$ cat config.mk
export PLATFORM = ihp-sg13g2
export DESIGN_NAME = bcd_entry_sequencer
export DESIGN_NICKNAME = d
export VERILOG_FILES = /design/src/rtl/bcd_entry_sequencer.sv
export SDC_FILE = /design/constraint.sdc
export NUM_CORES = 1
export LEC_CHECK = 0
export BUFFER_PORTS_ARGS = -buffer_cell sg13g2_buf_2
export CORE_ASPECT_RATIO = 0.6
export CORE_MARGIN = 18
export CORE_UTILIZATION = 25
export CTS_BUF_LIST = sg13g2_buf_4
export CTS_CLUSTER_DIAMETER = 120
export DETAILED_ROUTE_END_ITERATION = 8
export SYNTH_ARGS = -nofsm -noshare
export SYNTH_HDL_FRONTEND = slang
export SYNTH_SLANG_ARGS = --single-unit
$ cat constraint.sdc
create_clock -name CLK -period 2.9 [get_ports CLK]
set_clock_uncertainty 0.05 [all_clocks]
set_input_delay 0.435 -clock CLK [delete_from_list [all_inputs] [get_ports CLK]]
set_output_delay 0.435 -clock CLK [all_outputs]
set_load 0.05 [all_outputs]
$ cat src/rtl/bcd_entry_sequencer.sv
// Debounced pushbutton entry of two BCD digits (tens then ones) into a
// dual 7-segment memory stage; one write strobe per accepted press.
module bcd_entry_sequencer #(
    parameter int DEBOUNCE_CYCLES = 500000,
    parameter int CNT_W           = 20
) (
    input  logic       CLK,
    input  logic       RESETn,
    input  logic       KEYn,
    input  logic [3:0] BCD,
    input  logic       CLR,
    output logic [3:0] DATA_OUT,
    output logic       SEL,
    output logic       WR,
    output logic       ERR,
    output logic       DONE
);

    localparam logic [1:0] S_IDLE     = 2'd0;
    localparam logic [1:0] S_PRESS_DB = 2'd1;
    localparam logic [1:0] S_HELD     = 2'd2;
    localparam logic [1:0] S_REL_DB   = 2'd3;

    localparam logic [CNT_W-1:0] LP_LAST = CNT_W'(DEBOUNCE_CYCLES - 1);
    localparam logic [CNT_W-1:0] LP_ONE  = CNT_W'(1);

    logic             r_sync1;
    logic             r_sync2;
    logic [1:0]       r_state;
    logic [CNT_W-1:0] r_cnt;
    logic             r_ptr_a;
    logic [3:0]       r_data;
    logic             r_sel;
    logic             r_wr;
    logic             r_err;
    logic             r_done;

    logic w_k;
    logic w_last;
    logic w_accept;
    logic w_valid;

    assign w_k      = r_sync2;
    assign w_last   = (r_cnt == LP_LAST);
    assign w_accept = (r_state == S_PRESS_DB) && !w_k && w_last;
    assign w_valid  = (BCD <= 4'd9);

    always_ff @(posedge CLK) begin
        if (!RESETn) begin
            r_sync1 <= 1'b1;
            r_sync2 <= 1'b1;
        end else begin
            r_sync1 <= KEYn;
            r_sync2 <= r_sync1;
        end
    end

    always_ff @(posedge CLK) begin
        if (!RESETn) begin
            r_state <= S_IDLE;
            r_cnt   <= '0;
        end else begin
            case (r_state)
                S_IDLE: begin
                    if (!w_k) begin
                        r_state <= S_PRESS_DB;
                        r_cnt   <= LP_ONE;
                    end
                end
                S_PRESS_DB: begin
                    if (w_k) begin
                        r_state <= S_IDLE;
                        r_cnt   <= '0;
                    end else if (w_last) begin
                        r_state <= S_HELD;
                        r_cnt   <= '0;
                    end else begin
                        r_cnt <= r_cnt + LP_ONE;
                    end
                end
                S_HELD: begin
                    if (w_k) begin
                        r_state <= S_REL_DB;
                        r_cnt   <= LP_ONE;
                    end
                end
                default: begin
                    if (!w_k) begin
                        r_state <= S_HELD;
                        r_cnt   <= '0;
                    end else if (w_last) begin
                        r_state <= S_IDLE;
                        r_cnt   <= '0;
                    end else begin
                        r_cnt <= r_cnt + LP_ONE;
                    end
                end
            endcase
        end
    end

    // CLR takes priority over a coincident accept; the press is still consumed
    always_ff @(posedge CLK) begin
        if (!RESETn) begin
            r_ptr_a <= 1'b1;
            r_data  <= 4'd0;
            r_sel   <= 1'b1;
            r_wr    <= 1'b0;
            r_err   <= 1'b0;
            r_done  <= 1'b0;
        end else begin
            r_wr   <= 1'b0;
            r_err  <= 1'b0;
            r_done <= 1'b0;
            if (CLR) begin
                r_ptr_a <= 1'b1;
                r_sel   <= 1'b1;
            end else if (w_accept) begin
                if (w_valid) begin
                    r_data  <= BCD;
                    r_sel   <= r_ptr_a;
                    r_wr    <= 1'b1;
                    r_done  <= !r_ptr_a;
                    r_ptr_a <= !r_ptr_a;
                end else begin
                    r_err <= 1'b1;
                end
            end
        end
    end

    assign DATA_OUT = r_data;
    assign SEL      = r_sel;
    assign WR       = r_wr;
    assign ERR      = r_err;
    assign DONE     = r_done;

endmodule

==> flow_summary.ini, run 1 <==
[worst_setup_path]
nature_of_the_critical_path_startpoint = register
slowest_stage = nor4_1
timing.critical_path.cells = nand4_1 -> nor4_1 -> nand3_1 -> xor2_1 -> o21ai_1
timing.critical_path.fanout_max = 6
worstPathArrival_ns = 1.57
r2r-start = r_cnt[5]
critPathRequiredTime_ns = 2.93
worstSetupStartpoint = r_cnt[5]
max_stage_delay_ns = 0.38
timing_worst_setup_path_type = register to register
reg2reg_depth = 5
crit_path_end_kind = register
regToRegSetupSlack_ns = 1.36
setup_crit_end = r_cnt[14]
worst_r2r_endpoint = r_cnt[14]

[placed_design]
dp_hpwl_um = 4020
place.port_buffers = 15
gpl.final_weighted_congestion = 0.464

[synthesis]
avgSynthCellArea_sq_um = 16.8
synth_commonest_cells = dfrbpq_1, nor2_1, o21ai_1
mappedNetlistArea_sq_um = 3110
netlist.top_cell.by_area = dfrbpq_1
synth_most_common_cell = dfrbpq_1
ys_types = 31
synthCells = 185
yosys_most_used_dff = dfrbpq_1
synth.area.top_cells = dfrbpq_1, nor2_1, o21ai_1
yosys_warnings = 1
synth_largest_type_area_fraction_pct = 51.9
synth_seq_area_share_pct = 51.9
synth_seq_cells = 33

[sta]
post-route-period-util_pct = 53.1
rsz0062_at_grt = false
whs_ns = 0.218
hold_violation_total_from_the_final_report = 0
pins_over_slew_limit = 0
number_of_max_fanout_violations_in_the_final_report = 0
max_freq_mhz = 649
worst_slew_margin_rel_pct = 85.1
setup_tns_ns = 0
tightestPinTransition_ns = 0.374
period_minus_slack_ns = 1.54
finalSetupViolCount = 0

[pwr]
share_comb_of_total_power_pct = 2.7
leakage_power_summed_over_all_cells_uw = 0.526
vdd_drop_max_mv = 1.47
power_density_nw_per_um2 = 241
power_report.internal_total_uw = 738
switching_share_pct = 15.4
net-switching-power_uw = 134
share_seq_of_total_power_pct = 70.1
clock_power_share_pct = 27.2

[cells_and_area]
finish.net_count = 248
layout-drive-gt1-share_pct = 12.2
multi_input_comb_area_sq_um = 1410
insertedDiodeCount = 0
sequential_cell_area_sq_um = 1620
fillerInstances = 813
syn_to_final_growth_pct = 16.6

[detailed_routing]
vias = 1371
final_antenna_net_count = 0
mean_number_of_vias_per_cell = 5.60
routed_wire_length_per_instance_um = 21.3
routed.top_layer = Metal5
drc = 0
drt_initial_violations = 74
iteration_count_of_the_initial_detailed_routing_pass = 4
wirelength_um = 5220
dr_wl_metal3_um = 2670
metal4_length_um = 57
metal2_length_um = 2480

[die]
tapCellCount = 0
core_sq_um = 11900
boundaryPins = 16
die_height_um = 122
rows = 22
chipWidth_um = 180
floorplan.initialDensity_pct = 26.1
fp.dieArea_sq_um = 22000

[cts]
count_of_cells_resized_by_post_cts_repair = 0
tritoncts = built
tritoncts.num_buffers = 9
max-clock-path-buffers = 2
cts_setup_buffers = 0
cts.sinks = 33
clock_insertion_delay_at_the_later_pin_of_the_skew_report_ns = 0.23
cts-root-buf = buf_4
cts_max_level = 3
holdBufCountCts = 0
clkTransAtPathRegs_ns = 0.04

[global_route]
grt_pass1_vias = 1476
grt_util_overall_pct = 3.57
antenna_found_initial = 0
globalRouteOverflowTotal = 0
grt_first_pass_wirelength_um = 8840
grt_max_degree = 9

[worst_hold_path]
worstHoldPathType = register to register
hold_path_startpoint = r_sync1

[run_status]
status = finished clean

[flow_run]
max_cap_violations = 0
placed cells by master, fill, tap and decap left out, types with 3 or more instances in the layout:
master    instances
dfrbpq_1         33
tiehi            33
nor2_1           22
buf_2            15
o21ai_1          14
inv_1            13
nand3_1          13
nand2_1          13
nand2b_1         12
a21oi_1          10
buf_4             9
xor2_1            7
nand4_1           6
xnor2_1           6
nor4_1            5
and2_1            3
nor2b_1           3
a22oi_1           3
mux2_1            3
buf_1             3
how the worst min path moves through the flow:
stage | endpoint | slack [ns] | depth (start not counted)
2_1_floorplan | r_sync2 | 0.20 | 1
3_5_place_dp | r_sync2 | 0.21 | 1
5_1_grt | r_sync2 | 0.23 | 1
6_report | r_sync2 | 0.22 | 1
4_1_cts | r_sync2 | 0.22 | 1
3_3_place_gp | r_sync2 | 0.22 | 1
cells by family (layout without fill, tap and decap cells):
family	after synthesis	after routing	synth area share, %
xor gates and xnor gates	13	13	6.06
AOI/OAI and AO/OA	30	30	9.32
other	1	33	0.233
muxes	3	3	1.75
buffers and inverters	12	40	2.45
and+or+nand+nor	93	93	28.3
DFF	33	33	51.9
flip-flops by register name (all words and copies together), names as in the netlist:
name,flops
SEL,1
r_state,2
r_ptr_a,1
ERR,1
WR,1
DONE,1
r_sync1,1
DATA_OUT,4
r_cnt,20
r_sync2,1
through the flow:
stage	power (uW)	setup WS [ns]	cells	area [sq um]	util, %
3_5_place_dp	643	1.26	229	3460	29.0
2_1_floorplan	635	1.65	217	3350	-
3_3_place_gp	643	1.32	229	3460	29.0
4_1_cts	881	1.36	245	3630	30.4
5_1_grt	907	1.24	245	3630	30.4
6_report	873	1.36	245	3630	30.4
layer usage:
| layer | global-route usage [%] | up-vias |
|---|---|---|
| Metal1 | - | 754 |
| Metal2 | 7.35 | 599 |
| Metal3 | 6.94 | 16 |
| Metal4 | 0 | 2 |
| Metal5 | 0 | - |
cell type report:
type / instances / area share (%)
clock buffer: 9 / 3.60
tie: 33 / 6.60
multi-input combinational: 139 / 39.0
timing repair buffer: 18 / 4.35
sequential: 33 / 44.5
inverter: 6 / 0.900
clock inverter: 7 / 1.05
critical path: cells and delay by family, from the launching register on:
| kind | cells | cell delay [ns] |
|---|---|---|
| compound gates | 1 | 0.10 |
| xor+xnor | 1 | 0.12 |
| flops | 1 | 0.26 |
| simple gates | 3 | 0.87 |
power groups by stage:
stage | clock network [uW] | logic (uW) | registers (uW)
6_report | 237 | 23.9 | 612
3_5_place_dp | 0 | 23.5 | 619
4_1_cts | 246 | 23.5 | 612
2_1_floorplan | 0 | 16.4 | 619
3_3_place_gp | 0 | 23.3 | 619
5_1_grt | 268 | 27.7 | 611
No activity file was read; power rests on OpenSTA's default activity.
==> run 2, diff against run 1 <==
==> constraint.sdc (replaced) <==
create_clock -name CLK -period 1.53 [get_ports CLK]
set_clock_uncertainty 0.05 [all_clocks]
set_input_delay 0.2295 -clock CLK [delete_from_list [all_inputs] [get_ports CLK]]
set_output_delay 0.2295 -clock CLK [all_outputs]
set_load 0.05 [all_outputs]
==> run 2 against run 1 <==
Compared with the run above:
- worst hold slack lost 0.091 ns
- first-iteration DRC count up 14%
- sequential share of layout area decreased by 0.53 points
- flip-flop and latch count unchanged
- critical path type unchanged
- largest power group unchanged
- highest routed layer is now Metal4
==> flow_summary.ini, run 2 (synthesized netlist as in run 1, its figures left out) <==
[run_status]
status = finished clean

[sta]
finalSetupViolCount = 0
max_freq_mhz = 721
period_minus_slack_ns = 1.39
worst_slew_margin_rel_pct = 85.7
postLayoutSetupSlackWorst_ns = 0.144
pins_over_slew_limit = 0
post-route-period-util_pct = 90.6
hold_violation_total_from_the_final_report = 0
tightestPinTransition_ns = 0.359
rsz0062_at_grt = false
whs_ns = 0.128
setup_tns_ns = 0
number_of_max_fanout_violations_in_the_final_report = 0

[pwr]
power_density_nw_per_um2 = 450
leakage_power_summed_over_all_cells_uw = 0.526
vdd_drop_max_mv = 1.92

[detailed_routing]
metal4_length_um = 82
metal2_length_um = 2470
drt_initial_violations = 84
drc = 0
wirelength_um = 5410
mean_number_of_vias_per_cell = 5.62
routed_wire_length_per_instance_um = 21.6
dr_wl_metal3_um = 2860
final_antenna_net_count = 0
vias = 1410
iteration_count_of_the_initial_detailed_routing_pass = 4

[die]
die_height_um = 122
core_sq_um = 11900
rows = 22
floorplan.initialDensity_pct = 26.1
chipWidth_um = 180
tapCellCount = 0
fp.dieArea_sq_um = 22000
boundaryPins = 16

[global_route]
globalRouteOverflowTotal = 0
antenna_found_initial = 0
grt_util_overall_pct = 3.68
grt_first_pass_wirelength_um = 9120
grt_pass1_vias = 1475
grt_max_degree = 9

[cells_and_area]
postLayoutCellArea_sq_um = 3670
largest_register = r_cnt
syn_to_final_growth_pct = 17.9
insertedDiodeCount = 0
utilization_pct = 30.8
finish.net_count = 254
layout-drive-gt1-share_pct = 12.0
most_frequent_cells_in_the_layout = dfrbpq_1, tiehi, nor2_1
multi_input_comb_area_sq_um = 1410
fillerInstances = 806
largest_register_ffs = 20
sequential_cell_area_sq_um = 1620

[cts]
clock_insertion_delay_at_the_later_pin_of_the_skew_report_ns = 0.22
tritoncts.num_buffers = 9
tritoncts = built
cts-root-buf = buf_4
cts_setup_buffers = 0
clkTransAtPathRegs_ns = 0.04
cts_max_level = 3
holdBufCountCts = 0
count_of_cells_resized_by_post_cts_repair = 0
max-clock-path-buffers = 2
cts.sinks = 33

[placed_design]
pre_cts_slack_ns = 0.150
gpl.final_weighted_congestion = 0.478
dp_hpwl_um = 4180
place.port_buffers = 15
place_area_sq_um = 3500

[worst_setup_path]
worst-path-stages = 5
setup_crit_end = DATA_OUT[2]
r2r-start = r_cnt[5]
critPathRequiredTime_ns = 1.58
cpLargestDelayFamily = simple AND/OR/NAND/NOR gates
timing.critical_path.cells = nor4_2 -> nand4_1 -> nor4_2 -> nand2b_1 -> a21oi_1
cp_num_buf_inv = 0
worstSetupStartpoint = r_cnt[5]
max_stage_delay_ns = 0.38
slowest_stage = nor4_2
timing_worst_setup_path_type = register to register
reg2reg_depth = 5
worst_r2r_endpoint = DATA_OUT[2]
timing.critical_path.fanout_max = 8
worstPathArrival_ns = 1.44
nature_of_the_critical_path_startpoint = register
cp_common_cell = nor4_2
regToRegSetupSlack_ns = 0.14
crit_path_end_kind = register

[worst_hold_path]
worstHoldPathType = input port to register
worst_hold_path.num_cells = 2

[flow_run]
max_cap_violations = 0
run 2: per-stage QoR:
stage / instances / total power (uW)
after floorplan: 217 / 1200
after global placement: 235 / 1220
after detailed placement: 235 / 1220
after CTS: 251 / 1670
after global routing: 251 / 1720
final: 251 / 1650
run 2: worst register-to-register path, delay by kind of cell, from the launching register on:
kind | cells | stage delay, ns
simple gates | 4 | 0.92
compound gates | 1 | 0.06
flops | 1 | 0.23
run 2: report_power, final:
group          switching, uW  total [uW]  internal, uW
Combinational           33.7        48.2          14.6
Clock                    213         442           229
Sequential              3.26        1160          1160
Total                    250        1650          1400
run 2: how the worst min path moves through the flow:
| stage | from | to |
|---|---|---|
| after floorplan | r_sync1 | r_sync2 |
| after global routing | KEYn | r_sync1 |
| after detailed placement | r_sync1 | r_sync2 |
| after CTS | KEYn | r_sync1 |
| after global placement | r_sync1 | r_sync2 |
| final | KEYn | r_sync1 |
run 2: area by class of cell:
| type | count | area share (%) |
|---|---|---|
| tie cells | 33 | 6.52 |
| repair buffers | 24 | 5.48 |
| clock inverters | 7 | 1.04 |
| inverters | 6 | 0.889 |
| multi-input cells | 139 | 38.5 |
| clock buffers | 9 | 3.56 |
| flip-flops and latches | 33 | 44.0 |
run 2: layer usage:
| layer | global-route usage [%] | vias up | share of wire (%) |
|---|---|---|---|
| Metal1 | - | 765 | - |
| Metal2 | 7.57 | 618 | 46 |
| Metal3 | 7.16 | 27 | 53 |
| Metal4 | 0 | 0 | 1.5 |
| Metal5 | 0 | - | 0 |
==> run 3, diff against run 2 <==
--- a/config.mk
+++ b/config.mk
@@ -12,6 +12,7 @@
 export CTS_BUF_LIST = sg13g2_buf_4
 export CTS_CLUSTER_DIAMETER = 120
 export DETAILED_ROUTE_END_ITERATION = 8
+export PLACE_DENSITY = 0.49
 export SYNTH_ARGS = -nofsm -noshare
 export SYNTH_HDL_FRONTEND = slang
 export SYNTH_SLANG_ARGS = --single-unit
==> run 3 against run 2 <==
Compared with the run above:
- sequential power is essentially flat
- flip-flop and latch count is the same
- clock power is essentially flat
- final area grew 0.40%
- global-route usage is essentially flat
- first-iteration DRC count shrank 7.1%
- register-to-register slack lost 0.03 ns
- largest cell class unchanged
- largest power group unchanged
==> flow_summary.ini, run 3 (synthesized netlist as in run 1, its figures left out) <==
[run_status]
status = finished clean

[detailed_routing]
final_antenna_net_count = 0
routed_wire_length_per_instance_um = 21.8
wirelength_um = 5520
iteration_count_of_the_initial_detailed_routing_pass = 4
mean_number_of_vias_per_cell = 5.54
vias = 1401
drt_initial_violations = 78
drc = 0

[sta]
tightestPinTransition_ns = 0.354
period_minus_slack_ns = 1.42
max_freq_mhz = 705
pins_over_slew_limit = 0
finalSetupViolCount = 0
worst_slew_margin_rel_pct = 85.9
number_of_max_fanout_violations_in_the_final_report = 0
postLayoutSetupSlackWorst_ns = 0.112
post-route-period-util_pct = 92.7
hold_violation_total_from_the_final_report = 0
setup_tns_ns = 0
rsz0062_at_grt = false

[placed_design]
dp_hpwl_um = 4220
gpl.final_weighted_congestion = 0.463
place.port_buffers = 15
pre_cts_slack_ns = 0.104

[worst_setup_path]
timing.critical_path.fanout_max = 8
slowest_stage = nor4_2
worstPathArrival_ns = 1.47
max_stage_delay_ns = 0.38
critPathRequiredTime_ns = 1.58
cp_common_cell = nor4_2
nature_of_the_critical_path_startpoint = register
timing.critical_path.cells = nor4_2 -> nand4_1 -> nor4_2 -> nand2_1 -> a21oi_1
crit_path_end_kind = register
r2r-start = r_cnt[5]
worstSetupStartpoint = r_cnt[5]
timing_worst_setup_path_type = register to register
cp_num_buf_inv = 0
cpLargestDelayFamily = simple AND/OR/NAND/NOR gates

[cts]
tritoncts = built
cts.sinks = 33
clock_insertion_delay_at_the_later_pin_of_the_skew_report_ns = 0.23
count_of_cells_resized_by_post_cts_repair = 0
clkTransAtPathRegs_ns = 0.04
holdBufCountCts = 0
cts_max_level = 3
max-clock-path-buffers = 2
tritoncts.num_buffers = 9
cts-root-buf = buf_4
cts_setup_buffers = 0

[global_route]
globalRouteOverflowTotal = 0
grt_pass1_vias = 1496
antenna_found_initial = 0
grt_first_pass_wirelength_um = 8950
grt_max_degree = 9
grt_util_overall_pct = 3.69

[pwr]
power_density_nw_per_um2 = 448
vdd_drop_max_mv = 7.08
leakage_power_summed_over_all_cells_uw = 0.522

[die]
die_height_um = 122
rows = 22
tapCellCount = 0
floorplan.initialDensity_pct = 26.1
core_sq_um = 11900
fp.dieArea_sq_um = 22000
chipWidth_um = 180
boundaryPins = 16

[worst_hold_path]
worstHoldPathType = input port to register
hold_path_startpoint = KEYn

[cells_and_area]
insertedDiodeCount = 0
syn_to_final_growth_pct = 18.4
largest_register_ffs = 20
largest_register = r_cnt
layout-drive-gt1-share_pct = 11.9
sequential_cell_area_sq_um = 1620
utilization_pct = 30.9
finish.net_count = 256
most_frequent_cells_in_the_layout = dfrbpq_1, tiehi, nor2_1
fillerInstances = 817
multi_input_comb_area_sq_um = 1410

[flow_run]
max_cap_violations = 0
==> run 3: cell count changes in the layout (fill, tap and decap cells not counted) <==
cell / before / now
buf_1: 9 / 11
==> run 3: final cells by class <==
class / instances / share of cell area, %
Clock inverter: 7 / 1.03
Tie cell: 33 / 6.50
Inverter: 6 / 0.886
Multi-Input combinational cell: 139 / 38.3
Timing Repair Buffer: 26 / 5.86
Sequential cell: 33 / 43.8
Clock buffer: 9 / 3.54
==> run 3: final timing paths <==
path	to	depth (start not counted)	slack (ns)
setup reg to reg	DATA_OUT[3]	5	0.11
setup / recovery	DATA_OUT[3]	5	0.11
hold reg to reg	r_sync2	1	0.22
hold / removal	r_sync1	2	0.11
==> run 3: where the power goes <==
| group | internal [uW] | total, uW | switching [uW] |
|---|---|---|---|
| Sequential | 1160 | 1160 | 2.27 |
| Clock | 229 | 444 | 214 |
| Combinational | 14.5 | 48.2 | 33.7 |
==> run 3: metal layers <==
layer	track usage (%)	part of all wire, %	routed length, um	vias to the layer above
Metal5	0	0	0	-
Metal4	0	1.6	87	0
Metal2	6.84	42	2320	614
Metal3	7.73	56	3120	23
Metal1	-	-	-	764
==> run 3: stage by stage <==
| step | power, uW | hold WS (ns) | instances | instance area [sq um] |
|---|---|---|---|---|
| global placement | 1220 | 0.208 | 237 | 3520 |
| global route | 1720 | 0.0871 | 253 | 3690 |
| floorplan | 1200 | 0.203 | 217 | 3350 |
| CTS | 1670 | 0.0931 | 253 | 3690 |
| detailed placement | 1220 | 0.205 | 237 | 3520 |
| finish | 1650 | 0.106 | 253 | 3690 |
